**src/rtl/onehot_dispatch_pkg.sv**
```systemverilog
// Shared types, default sizing constants and the index-to-line decoder for onehot_dispatch.
// Latency: n/a (declarations only).
// Backpressure: n/a.
package onehot_dispatch_pkg;

  typedef enum logic [1:0] {
    IDLE  = 2'd0,
    DRIVE = 2'd1,
    WAIT  = 2'd2,
    DONE  = 2'd3
  } state_t;

  localparam int DEF_IDX_W   = 3;
  localparam int DEF_HOLD    = 4;
  localparam int DEF_TIMEOUT = 16;

  // Widest decode the helper supports; callers size-cast down to their own N.
  localparam int MAX_N = 256;

  function automatic logic [MAX_N-1:0] onehot(input logic [7:0] idx);
    logic [MAX_N-1:0] one;
    one = {{(MAX_N-1){1'b0}}, 1'b1};
    return one << idx;
  endfunction

endpackage

```
**src/rtl/dispatch_hold_counter.sv**
```systemverilog
// Loadable down-counter with zero flag; shared by the line-hold and WAIT-timeout counts.
// Latency: load/dec take effect at the next clock edge; zero_o is decoded from the register.
// Backpressure: none; load has priority over dec.
//
// Ports: clk, rst_n (async active-low), load_i/load_val_i (preset), dec_i (count down
// when nonzero), zero_o (count register is zero).
module dispatch_hold_counter #(
  parameter int W = 4
) (
  input  logic         clk,
  input  logic         rst_n,
  input  logic         load_i,
  input  logic [W-1:0] load_val_i,
  input  logic         dec_i,
  output logic         zero_o
);

  logic [W-1:0] cnt_q, cnt_d;

  always_comb begin
    cnt_d = cnt_q;
    if (load_i) begin
      cnt_d = load_val_i;
    end else if (dec_i && (cnt_q != '0)) begin
      cnt_d = cnt_q - 1'b1;
    end
  end

  always_ff @(posedge clk or negedge rst_n) begin
    if (!rst_n) cnt_q <= '0;
    else        cnt_q <= cnt_d;
  end

  assign zero_o = (cnt_q == '0);

endmodule

```
**src/rtl/onehot_dispatch.sv**
```systemverilog
// Index-to-line dispatcher: accepts a binary index, drives its one-hot line for HOLD cycles,
// waits for that line's ack, then pulses done_o. Accept-to-accept spacing is at least HOLD+2.
// Backpressure: in_ready is high only in IDLE with en set; the source holds in_valid/in_idx.
//
// Ports: clk, rst_n (async active-low); en, in_valid/in_ready/in_idx (request handshake);
// ack_i (per-line level ack); y (registered one-hot drive); done_o/done_idx (completion);
// timeout_o (abort pulse).
// Build option: define ONEHOT_DISPATCH_TIMEOUT_EN to bound WAIT to TIMEOUT cycles; without
// it WAIT is unbounded and timeout_o is tied low.
module onehot_dispatch
  import onehot_dispatch_pkg::*;
#(
  parameter int IDX_W   = DEF_IDX_W,
  parameter int HOLD    = DEF_HOLD,
  parameter int TIMEOUT = DEF_TIMEOUT
) (
  input  logic                  clk,
  input  logic                  rst_n,
  input  logic                  en,
  input  logic                  in_valid,
  output logic                  in_ready,
  input  logic [IDX_W-1:0]      in_idx,
  input  logic [(1<<IDX_W)-1:0] ack_i,
  output logic [(1<<IDX_W)-1:0] y,
  output logic                  done_o,
  output logic [IDX_W-1:0]      done_idx,
  output logic                  timeout_o
);

  localparam int N       = 1 << IDX_W;
  localparam int CNT_MAX = (HOLD > TIMEOUT) ? HOLD : TIMEOUT;
  localparam int CNT_W   = $clog2(CNT_MAX + 1);

  state_t           state_q, state_d;
  logic [IDX_W-1:0] idx_q, idx_d;
  logic [N-1:0]     y_q, y_d;
  logic             ack_seen_q, ack_seen_d;
  logic             done_q, done_d;
  logic [IDX_W-1:0] done_idx_q, done_idx_d;

  logic             cnt_load;
  logic [CNT_W-1:0] cnt_load_val;
  logic             cnt_dec;
  logic             cnt_zero;
  logic             ack_hit;

`ifdef ONEHOT_DISPATCH_TIMEOUT_EN
  logic timeout_q, timeout_d;
`endif

  // Only the addressed line's ack matters; all other lines are ignored.
  assign ack_hit = ack_i[idx_q];

  // Gated by rst_n so the source never sees ready while the block is held in reset.
  assign in_ready = (state_q == IDLE) && en && rst_n;

  always_comb begin
    state_d      = state_q;
    idx_d        = idx_q;
    y_d          = y_q;
    ack_seen_d   = ack_seen_q;
    done_d       = 1'b0;
    done_idx_d   = done_idx_q;
    cnt_load     = 1'b0;
    cnt_load_val = CNT_W'(HOLD - 1);
    cnt_dec      = 1'b0;
`ifdef ONEHOT_DISPATCH_TIMEOUT_EN
    timeout_d    = 1'b0;
`endif
    case (state_q)
      IDLE: begin
        if (in_valid && in_ready) begin
          idx_d      = in_idx;
          y_d        = N'(onehot(8'(in_idx)));
          ack_seen_d = 1'b0;
          cnt_load   = 1'b1;
          state_d    = DRIVE;
        end
      end
      DRIVE: begin
        if (ack_hit) ack_seen_d = 1'b1;
        if (!cnt_zero) begin
          cnt_dec = 1'b1;
        end else begin
          y_d = '0;
          // An ack caught at any point of the hold, including its last cycle, skips WAIT.
          if (ack_seen_q || ack_hit) begin
            state_d    = DONE;
            done_d     = 1'b1;
            done_idx_d = idx_q;
          end else begin
            state_d = WAIT;
`ifdef ONEHOT_DISPATCH_TIMEOUT_EN
            cnt_load     = 1'b1;
            cnt_load_val = CNT_W'(TIMEOUT - 1);
`endif
          end
        end
      end
      WAIT: begin
        // Ack wins over a timeout expiring in the same cycle.
        if (ack_hit) begin
          state_d    = DONE;
          done_d     = 1'b1;
          done_idx_d = idx_q;
`ifdef ONEHOT_DISPATCH_TIMEOUT_EN
        end else if (cnt_zero) begin
          state_d    = IDLE;
          timeout_d  = 1'b1;
          done_idx_d = idx_q;
        end else begin
          cnt_dec = 1'b1;
`endif
        end
      end
      DONE: begin
        state_d = IDLE;
      end
      default: begin
        state_d = IDLE;
        y_d     = '0;
      end
    endcase
  end

  always_ff @(posedge clk or negedge rst_n) begin
    if (!rst_n) begin
      state_q    <= IDLE;
      idx_q      <= '0;
      y_q        <= '0;
      ack_seen_q <= 1'b0;
      done_q     <= 1'b0;
      done_idx_q <= '0;
    end else begin
      state_q    <= state_d;
      idx_q      <= idx_d;
      y_q        <= y_d;
      ack_seen_q <= ack_seen_d;
      done_q     <= done_d;
      done_idx_q <= done_idx_d;
    end
  end

`ifdef ONEHOT_DISPATCH_TIMEOUT_EN
  always_ff @(posedge clk or negedge rst_n) begin
    if (!rst_n) timeout_q <= 1'b0;
    else        timeout_q <= timeout_d;
  end
  assign timeout_o = timeout_q;
`else
  assign timeout_o = 1'b0;
`endif

  dispatch_hold_counter #(
    .W (CNT_W)
  ) u_cnt (
    .clk        (clk),
    .rst_n      (rst_n),
    .load_i     (cnt_load),
    .load_val_i (cnt_load_val),
    .dec_i      (cnt_dec),
    .zero_o     (cnt_zero)
  );

  assign y        = y_q;
  assign done_o   = done_q;
  assign done_idx = done_idx_q;

endmodule

```
**config.mk**
```make
export PLATFORM = ihp-sg13g2
export DESIGN_NAME = onehot_dispatch
export DESIGN_NICKNAME = d
export VERILOG_FILES = /design/src/rtl/onehot_dispatch_pkg.sv /design/src/rtl/dispatch_hold_counter.sv /design/src/rtl/onehot_dispatch.sv
export SDC_FILE = /design/constraint.sdc
export NUM_CORES = 1
export LEC_CHECK = 0
export BUFFER_PORTS_ARGS = -buffer_cell sg13g2_buf_2
export CAP_MARGIN = 5
export CORE_AREA = 20 20 105 108
export CTS_BUF_LIST = sg13g2_buf_4 sg13g2_buf_8
export CTS_CLUSTER_SIZE = 6
export DETAILED_ROUTE_END_ITERATION = 6
export DIE_AREA = 0 0 125 128
export PLACE_DENSITY_LB_ADDON = 0.25
export SETUP_SLACK_MARGIN = 0.4
export SLEW_MARGIN = 10
export SYNTH_ARGS = -nofsm -noshare
export SYNTH_HDL_FRONTEND = slang
export SYNTH_HIERARCHICAL = 1
export SYNTH_SLANG_ARGS = --single-unit
```
**constraint.sdc**
```tcl
create_clock -name clk -period 2.1 [get_ports clk]
set_input_delay 0.105 -clock clk [delete_from_list [all_inputs] [get_ports clk]]
set_output_delay 0.105 -clock clk [all_outputs]
set_load 0.01 [all_outputs]
```
# Word level (Yosys, flattened, before mapping)
# Cells that the tools add are included.
# W data, S select, Z words.
classes:
  n_addsub: 1
  order_cmp: 1
  n_eq_ne: 8
  shifts: 1
  muxes: 27
  n_reduce_logical: 16
ops:
  columns: ["cell", "count"]
  rows:
  - ["$mux W8", 2]
  - ["$pmux W8 S2", 1]
  - ["$mux W1", 11]
  - ["$mux W5", 2]
  - ["$mux W3", 3]
  - ["$reduce_and A3 Y1", 3]
  - ["$ne A2 B2 Y1 const B", 4]
  - ["$pmux W2 S4", 1]
  - ["$shl A1 B3 Y8 const A", 1]
  - ["$mux W2", 3]
  - ["$pmux W3 S2", 1]
  - ["$reduce_bool A2 Y1", 3]
  - ["$logic_not A5 Y1", 1]
  - ["$reduce_bool A5 Y1", 1]
  - ["$sub A5 B1 Y5 const B", 1]
  - ["$eq A2 B2 Y1 const B", 2]
  - ["$logic_and A1 B1 Y1", 4]
  - ["$lt A3 B4 Y1 const B", 1]
  - ["$pmux W1 S2", 2]
  - ["$reduce_and A4 Y1", 1]
  - ["$bmux W1 S3", 1]
  - ["$eq A2 B1 Y1 const B", 1]
  - ["$logic_not A2 Y1", 1]
  - ["$ne A2 B1 Y1 const B", 1]
  - ["2 further kinds", 2]
word_totals:
  reg_bits: 23
  inputBits: 15
  out_inout_bits: 14
  wordCells: 61

# Depth between registers and ports, before layout
# Gate-level depths: netlist of run 1.
logic_depth:
  word_depth: 7
  depth_mapped: 8
  ltp_nobuf: 6

# Cells and area by module
# The synthesis of run 1 kept the hierarchy.
by_module_without_submodules:
  columns: ["module", "n_inst", "cells_each", "area_each_um2", "seq_area_each_um2"]
  rows:
  - ["onehot_dispatch", 1, 70, 1536.8, 881.8]
  - ["dispatch_hold_counter", 1, 36, 553.4, 244.9]

# Worst setup path after synthesis of run 1
# OpenSTA, ideal clock, no wires.
synth_timing:
  kind: "register to register"
  start: "register idx_q[2]"
  end: "register done_idx_q[2] (netlist: done_idx[2])"
  setup_ns: 0.122
  arrival_ns: 1.014
  required_ns: 1.978
  slack_ns: 0.964
  stages_incl_launch_ff: 5
  path_buffers: 0
  synth_period_minus_slack_ns: 1.136
  cell_sequence: "dfrbpq_1 -> mux4_1 -> mux2_2 -> o21ai_1 -> mux2_1"
synth_via:
  elab_chain_len: 5
  word_cells_on_any_way: 10
  classes_between: "eq/ne: 2; mux: 6; reduce/logical: 2"
synth_lines:
  columns: ["element", "line", "text"]
  rows:
  - ["start, declared", "onehot_dispatch.sv:35", "logic [IDX_W-1:0] idx_q, idx_d;"]
  - ["start signal, assigned", "onehot_dispatch.sv:136", "idx_q <= idx_d;"]
  - ["$bmux W1 S3", "onehot_dispatch.sv:52", "assign ack_hit = ack_i[idx_q];"]
  - ["$mux W1 (not written as such)", "onehot_dispatch.sv:52", null]
  - ["$logic_or A1 B1 Y1", "onehot_dispatch.sv:87", "if (ack_seen_q || ack_hit) begin"]
  - ["$ne A2 B2 Y1 (no line)", null, null]
  - ["$reduce_and A4 Y1 (no line)", null, null]
  - ["end signal, assigned", "onehot_dispatch.sv:140", "done_idx_q <= done_idx_d;"]
  - ["end, declared", "onehot_dispatch.sv:39", "logic [IDX_W-1:0] done_idx_q, done_idx_d;"]
# Parallel ways exist; a longest one is shown, timed or not. The select of a mux whose other input is x is not followed.
# A chain may end at the register's enable or synchronous reset.

# Worst setup path in the final report of run 1
# Same ends and word-level chain as after synthesis.

==> results of run 1 <==
through the flow:
| step | hold WS (ps) | utilization (%) |
|---|---|---|
| floorplan | 202 | - |
| global placement | 300 | 33.9 |
| finish | 131 | 35.0 |
| CTS | 133 | 35.0 |
| global route | 134 | 35.0 |
| detailed placement | 304 | 33.9 |
logic make-up (layout without fill, tap and decap cells):
group	count (synthesis)	after routing
compound gates	16	16
flops	23	23
mux	14	14
simple gates	43	43
other cells	2	6
buf+inv	8	45
layout make-up:
cell class | count | area [µm²] | share of cell area [%]
clock buffers | 5 | 72.6 | 2.95
clock inverters | 1 | 5.44 | 0.221
inverters | 5 | 27.2 | 1.11
flip-flops and latches | 23 | 1130 | 45.8
multi-input cells | 73 | 891 | 36.2
tie cells | 6 | 43.5 | 1.77
repair buffers | 34 | 296 | 12.0
per-layer routing:
layer | up-vias | track usage (%)
Metal1 | 473 | -
Metal3 | 8 | 5.33
Metal5 | - | 0
Metal2 | 381 | 8.37
Metal4 | 0 | 0
critical path: cells and delay by family (launching register included):
kind | cells | cell delay (ps)
muxes | 3 | 640
AOI/OAI and AO/OA | 1 | 250
DFF | 1 | 260
power breakdown:
group | total [mW] | internal (mW) | switching, mW
clock network | 0.182 | 0.0892 | 0.0925
logic | 0.519 | 0.299 | 0.220
registers | 0.940 | 0.849 | 0.0907
total | 1.64 | 1.24 | 0.403
sequential cells by signal, summed over array words and instances, names as in the netlist:
signal and count:
state_q 2, idx_q 3, y 8, done_idx 3, done_o 1, u_cnt/cnt_q 5
ack_seen_q 1
cell usage in the layout (no fill, tap or decap), drive strengths merged:
| cell type | Yosys | final |
|---|---|---|
| a21o | 4 | 4 |
| a21oi | 4 | 4 |
| a221oi | 1 | 1 |
| a22oi | 2 | 2 |
| and3 | 1 | 1 |
| buf | 3 | 39 |
| dfrbpq | 23 | 23 |
| inv | 5 | 6 |
| mux2 | 12 | 12 |
| mux4 | 2 | 2 |
| nand2 | 5 | 5 |
| nand2b | 7 | 7 |
| nand3 | 1 | 1 |
| nand3b | 2 | 2 |
| nand4 | 2 | 2 |
| nor2 | 9 | 9 |
| nor2b | 7 | 7 |
| nor3 | 1 | 1 |
| nor4 | 5 | 5 |
| o21ai | 5 | 5 |
| or2 | 1 | 1 |
| or4 | 2 | 2 |
| tiehi | 1 | 2 |
| tielo | 1 | 4 |
how the worst max path moves through the flow:
stage              from     endpoint  slack [ps]  cells past startpoint
2_1_floorplan  idx_q[2]  done_idx[2]         960                      4
3_3_place_gp   idx_q[2]  done_idx[2]         900                      4
3_5_place_dp   idx_q[2]  done_idx[2]         850                      4
4_1_cts        idx_q[2]  done_idx[2]         850                      4
5_1_grt        idx_q[2]  done_idx[0]         800                      4
6_report       idx_q[2]  done_idx[2]         830                      4
==> reports/results.ini, run 1 <==
[detailed_routing]
routedLengthmetal2_mm = 2.05
via_count = 862
metal3_length_mm = 1.64
ant_nets = 0
drcViolationCount = 0
wire_per_inst_um = 25.2
firstDrtPassIters = 4
topRoutingLayerUsed = Metal4
drt_iter0_markers = 31
vias_per_cell = 5.86
wl_mm = 3.71
wl_metal4_um = 19

[layout]
instances_no_fill = 147
syn_to_final_growth_pct = 17.8
diodes = 0
stdcell_area_um2 = 2460
final_nets = 163
drive_gt1_share_pct = 27.2
fill_cells = 458

[setup_path]
critical_path_required_ps = 2170
worstSetupEndpointType = register
r2r_start = idx_q[2]
cp-start-kind = register
crit_type = register to register
crit_chain = mux4_1, mux2_2, o21ai_1, mux2_1
reg2reg_depth = 4
path_max_fanout = 4
arrival_ps = 1340
worst_path_largest_cell_delay_ps = 260
reg2reg_slack_ps = 830
crit_slowest_cell = dfrbpq_1
r2r_end = done_idx[2]

[power]
total_power_mw = 1.64
peakVddDrop_mv = 2.21
p_leak_nw = 296
power_density_nw_per_um2 = 667

[synth]
synth_area_leaders = dfrbpq_1 54%, mux2_1 8.7%, mux4_1 3.6%
ys_ff_latch = 23
synth_top_area_share_pct = 53.9
postSynthAreaPerCell_um2 = 19.7
synth_most_common_cell = dfrbpq_1
synth_compound_area_share_pct = 8.59
yosys_warnings = 4
yosys.area.top_type = dfrbpq_1
synth.distinct_cells = 30
synthFlopType = dfrbpq_1
synth_comb_area_leader = simple AND/OR/NAND/NOR gates
synth_area_um2 = 2090
netlist_instances = 106
yosys.area_share.simple_pct = 19.8
synth-seq-area-share_pct = 53.9
synth.top_cells.by_count = 23 x dfrbpq_1, 10 x mux2_1, 9 x nor2_1
synthXorXnorAreaFrac_pct = 0
muxShareOfSynthArea_pct = 14.2

[clock_tree]
hold_buffers = 0
cts-root-buf = buf_4
cts.path.max_buffers = 2
ctsHtreeMaxLevel = 2
cts_tree = done
post_cts.repair.setup_buffers = 0
numCtsBuffers = 5
path_clk_slew_ps = 50
worstSkewPairLatency_ps = 190
numClockSinks = 23
cts.repair.resized = 0

[placement]
post-place-ws_ps = 847
dp_hpwl_mm = 2.98
port_buffers = 27
gp_congestion = 0.482
post_dp_cell_area_um2 = 2380
dp_cells = 141

[floorplan]
start_util_pct = 29.8
die_x_um = 125
tap_cells = 0
io_pins = 29
num_rows = 22
core_area_um2 = 7030
die_y_um = 128
dieArea_um2 = 16000

[timing]
finalCritPeriodShare_pct = 60.3
max_freq_mhz = 789
setup_tns_ps = 0
hold_viol = 0
rsz0062_at_grt = no
fin_worst_skew_ps = 5.90
finalSetupViolations = 0
min_period_ps = 1270
slew_headroom_pct = 89.3
layout_setup_ws_ps = 833
drv_slew = 0
drv_fanout = 0
tightest_slew_ps = 267

[grt]
grt_max_degree = 9
antenna_found_initial = 0
first_global_vias = 929
grt-ovfl-total = 0
grt_pass1_wl_mm = 5.79
grt_util_all_layers_pct = 3.32

[job]
maxCapViolations = 0

[run_status]
outcome = complete, no violations

[min_path]
hold_path_class = primary input to async pin

Power figures use the tool's default switching activity.
==> run 2: changes to the inputs <==
Clock period 2.1 ns to 1 ns, I/O delays scaled along.
==> run 2 against run 1 <==
The run now ends with negative setup slack unresolved. Die area unchanged. Power is 130% higher. Flip-flop and latch count unchanged. Combinational power rose to 2.9 times the previous value. Sequential share of layout area shrank 5.7 points. Register-to-register slack worse by 910 ps. Critical path type unchanged. Maximum frequency is 17% higher.
==> reports/results.ini, run 2 (synthesis gave the netlist of run 1 again) <==
[run_status]
outcome = finished, violations left
violations = negative setup slack

[timing]
tightest_slew_ps = 218
fin_worst_skew_ps = 4.71
setup_tns_ps = -298
slew_headroom_pct = 91.3
drv_fanout = 0
finalCritPeriodShare_pct = 108
rsz0062_at_grt = yes
hold_viol = 0
timing.hold.ws_ps = 91.4
max_freq_mhz = 927
layout_setup_ws_ps = -79.3
finalSetupViolations = 5
min_period_ps = 1080
drv_slew = 0

[layout]
instances_no_fill = 173
largest_reg_flops = 8
final_core_util_pct = 40.4
drive_gt1_share_pct = 37.0
layout_commonest_cell = buf_2
syn_to_final_growth_pct = 35.8
diodes = 0
final_nets = 187
final_cell_mix = 33 x buf_2, 21 x buf_1, 17 x dfrbpq_1, 10 x mux2_1
stdcell_area_um2 = 2840

[setup_path]
cp-start-kind = register
worstSetupEndpointType = register
path_max_fanout = 4
reg2reg_depth = 5
crit_type = register to register
arrival_ps = 1150
critical_path_required_ps = 1070

[detailed_routing]
ant_nets = 0
via_count = 947
drt_iter0_markers = 29
wl_metal4_um = 86
metal3_length_mm = 1.79
drcViolationCount = 0
firstDrtPassIters = 4
routedLengthmetal2_mm = 2.29
wl_mm = 4.17
vias_per_cell = 5.47
wire_per_inst_um = 24.1

[clock_tree]
path_clk_slew_ps = 50
numCtsBuffers = 5
cts_tree = done
cts.path.max_buffers = 2
numClockSinks = 23
ctsHtreeMaxLevel = 2
hold_buffers = 0
worstSkewPairLatency_ps = 190
cts-root-buf = buf_4

[floorplan]
io_pins = 29
tap_cells = 0
core_area_um2 = 7030
start_util_pct = 29.8
die_x_um = 125
num_rows = 22
dieArea_um2 = 16000
die_y_um = 128

[power]
total_power_mw = 3.85
peakVddDrop_mv = 5.19
p_leak_nw = 277
power_density_nw_per_um2 = 1360

[min_path]
hold_path_depth = 2
hold_path_class = primary input to register

[placement]
gp_congestion = 0.552
dp_cells = 156
dp_hpwl_mm = 3.29
port_buffers = 27
post_dp_cell_area_um2 = 2550
post-place-ws_ps = -60.9

[grt]
grt_util_all_layers_pct = 3.67
first_global_vias = 990
grt_max_degree = 9
grt_pass1_wl_mm = 6.31
antenna_found_initial = 0
grt-ovfl-total = 0

[job]
maxCapViolations = 0

run 2: final cells by class:
| type | count | area (µm²) |
|---|---|---|
| inverters | 5 | 32.7 |
| repair buffers | 58 | 590 |
| clock buffers | 5 | 72.6 |
| multi-input cells | 73 | 945 |
| fillers | 444 | 4190 |
| tie cells | 6 | 43.5 |
| flip-flops and latches | 23 | 1140 |
| clock inverters | 3 | 16.3 |
run 2: worst max-delay path, stage by stage (launching register included):
cell	delay, ps
dfrbpq_2	220
mux4_1	230
mux2_2	150
o21ai_1	90
buf_2	120
mux2_1	160
run 2: routing by layer:
layer,part of all wire (%),GRT usage [%]
Metal4,2.1,0
Metal3,43,5.67
Metal2,55,9.58
Metal5,0,0
run 2: path summary, 6_finish.rpt:
check,from,to,slack [ps]
max,idx_q[2],done_idx[0],-80
min,in_idx[0],idx_q[0],90
max reg2reg,idx_q[2],done_idx[0],-80
min reg2reg,y[4],y[4],320
max in group asynchronous,rst_n,u_cnt/cnt_q[2],480
min in group asynchronous,rst_n,u_cnt/cnt_q[1],230
run 2: repair_timing:
action / 4_1_cts / 5_1_grt
setup buffers: 5 / 4
endpoints found under the setup margin: 24 / 24
pin swaps: 6 / 6
resized for setup: 12 / 2
run 2: power by group:
group / switching [mW] / internal (mW)
Combinational: 0.625 / 0.868
Clock: 0.198 / 0.193
Sequential: 0.159 / 1.80
==> run 3: changes to the inputs <==
--- a/config.mk
+++ b/config.mk
@@ -11,2 +11,3 @@
 export CTS_BUF_LIST = sg13g2_buf_4 sg13g2_buf_8
+export CTS_CLUSTER_DIAMETER = 150
 export CTS_CLUSTER_SIZE = 6
--- a/constraint.sdc
+++ b/constraint.sdc
@@ -3,2 +3,2 @@
 set_output_delay 0.05 -clock clk [all_outputs]
-set_load 0.01 [all_outputs]
+set_load 0.005 [all_outputs]
==> run 3 against run 2 <==
The run still ends with negative setup slack unresolved. Clock power grew 2%. Sequential share of layout area is 0.90 points higher. Core utilization decreased by 0.83 points. Sequential power barely moved. Largest power group unchanged.
==> reports/results.ini, run 3 (synthesis gave the netlist of run 1 again) <==
[layout]
largest_reg_flops = 8
syn_to_final_growth_pct = 33.0
layout_commonest_cell = buf_2
diodes = 0
instances_no_fill = 175
drive_gt1_share_pct = 36.6
final_cell_mix = 33 x buf_2, 24 x buf_1, 16 x dfrbpq_1, 10 x mux2_1
final_nets = 189
fill_cells = 455

[setup_path]
worst_path_largest_cell_delay_ps = 230
arrival_ps = 1150
path_depth = 5
cp-start-kind = register
critical_path_required_ps = 1070
worstSetupEndpointType = register
path_max_fanout = 4
reg2reg_depth = 5
cp.buffers_inverters = 1
crit_slowest_cell = mux4_1
cp_top_family = multiplexers
crit_chain = mux4_1, mux2_2, o21ai_1, buf_2, mux2_1
crit_type = register to register

[timing]
tightest_slew_ps = 231
max_freq_mhz = 929
min_period_ps = 1080
finalCritPeriodShare_pct = 108
finalSetupViolations = 8
slew_headroom_pct = 90.8
drv_slew = 0
setup_tns_ps = -330
hold_viol = 0
timing.hold.ws_ps = 89.6
rsz0062_at_grt = yes
layout_setup_ws_ps = -77.0
drv_fanout = 0
fin_worst_skew_ps = 5.88

[floorplan]
tap_cells = 0
dieArea_um2 = 16000
num_rows = 22
io_pins = 29
core_area_um2 = 7030
start_util_pct = 29.8
die_y_um = 128
die_x_um = 125

[min_path]
hold_path_depth = 2
hold_path_class = primary input to register

[detailed_routing]
firstDrtPassIters = 4
drcViolationCount = 0
vias_per_cell = 5.54
wire_per_inst_um = 24.3
topRoutingLayerUsed = Metal4
wl_metal4_um = 13
ant_nets = 0
metal3_length_mm = 1.83
drt_iter0_markers = 20
wl_mm = 4.25
routedLengthmetal2_mm = 2.41
via_count = 969

[power]
peakVddDrop_mv = 6.24
power_density_nw_per_um2 = 1360
p_leak_nw = 278

[grt]
antenna_found_initial = 0
grt_pass1_wl_mm = 6.90
first_global_vias = 1058
grt_util_all_layers_pct = 3.93
grt-ovfl-total = 0
grt_max_degree = 9

[run_status]
violations = negative setup slack
outcome = finished, violations left

[clock_tree]
path_clk_slew_ps = 50
numClockSinks = 23
cts-root-buf = buf_4
worstSkewPairLatency_ps = 190
numCtsBuffers = 5
ctsHtreeMaxLevel = 2
cts.path.max_buffers = 2
cts_tree = done

[placement]
dp_cells = 156
dp_hpwl_mm = 3.24
gp_congestion = 0.545
port_buffers = 27

[job]
maxCapViolations = 0

-- run 3: worst reg2reg max path, stage by stage, from the launching register on --
cell and delay (ps):
dfrbpq_2 220, mux4_1 230, mux2_2 140, o21ai_1 90, buf_2 110, mux2_1 170
-- run 3: final cells by class --
| type | count | area, µm² | share of cell area [%] |
|---|---|---|---|
| sequential | 23 | 1140 | 41.0 |
| multi-input combinational | 73 | 940 | 33.8 |
| timing repair buffer | 60 | 535 | 19.3 |
| clock buffer | 5 | 72.6 | 2.61 |
| tie | 6 | 43.5 | 1.57 |
| inverter | 5 | 32.7 | 1.17 |
| clock inverter | 3 | 16.3 | 0.587 |
-- run 3: path summary, 6_finish.rpt --
check                            from             end  slack, ps
hold / removal              in_idx[1]        idx_q[1]         90
setup / recovery             idx_q[2]     done_idx[2]        -80
hold reg to reg            state_q[0]      state_q[0]        310
setup reg to reg             idx_q[2]     done_idx[2]        -80
max in group asynchronous       rst_n            y[4]        460
min in group asynchronous       rst_n  u_cnt/cnt_q[2]        180
-- run 3: stage by stage --
step | power, mW | area, µm² | utilization [%] | setup slack [ps]
floorplan | 2.78 | 2170 | - | -86.2
global placement | 3.25 | 2550 | 36.2 | -39.2
detailed placement | 3.29 | 2550 | 36.2 | -64.2
CTS | 3.80 | 2740 | 39.0 | -82.7
global route | 4.03 | 2780 | 39.6 | -127
finish | 3.79 | 2780 | 39.6 | -77.0
-- run 3: where the power goes --
| group | total [mW] | internal, mW | switching, mW |
|---|---|---|---|
| combinational | 1.42 | 0.830 | 0.592 |
| sequential | 1.97 | 1.81 | 0.164 |
| clock | 0.400 | 0.194 | 0.206 |
| total | 3.79 | 2.83 | 0.963 |
-- run 3: timing repair --
item,4_1_cts,5_1_grt
gates resized for setup,7,3
setup endpoints to repair,24,24
setup buffers,9,2
pin swaps,7,3
hold buffers,0,0
-- run 3: routing by layer --
metal,vias to the layer above,track usage [%]
Metal4,0,0
Metal5,-,0
Metal2,436,10.4
Metal1,529,-
Metal3,4,5.98
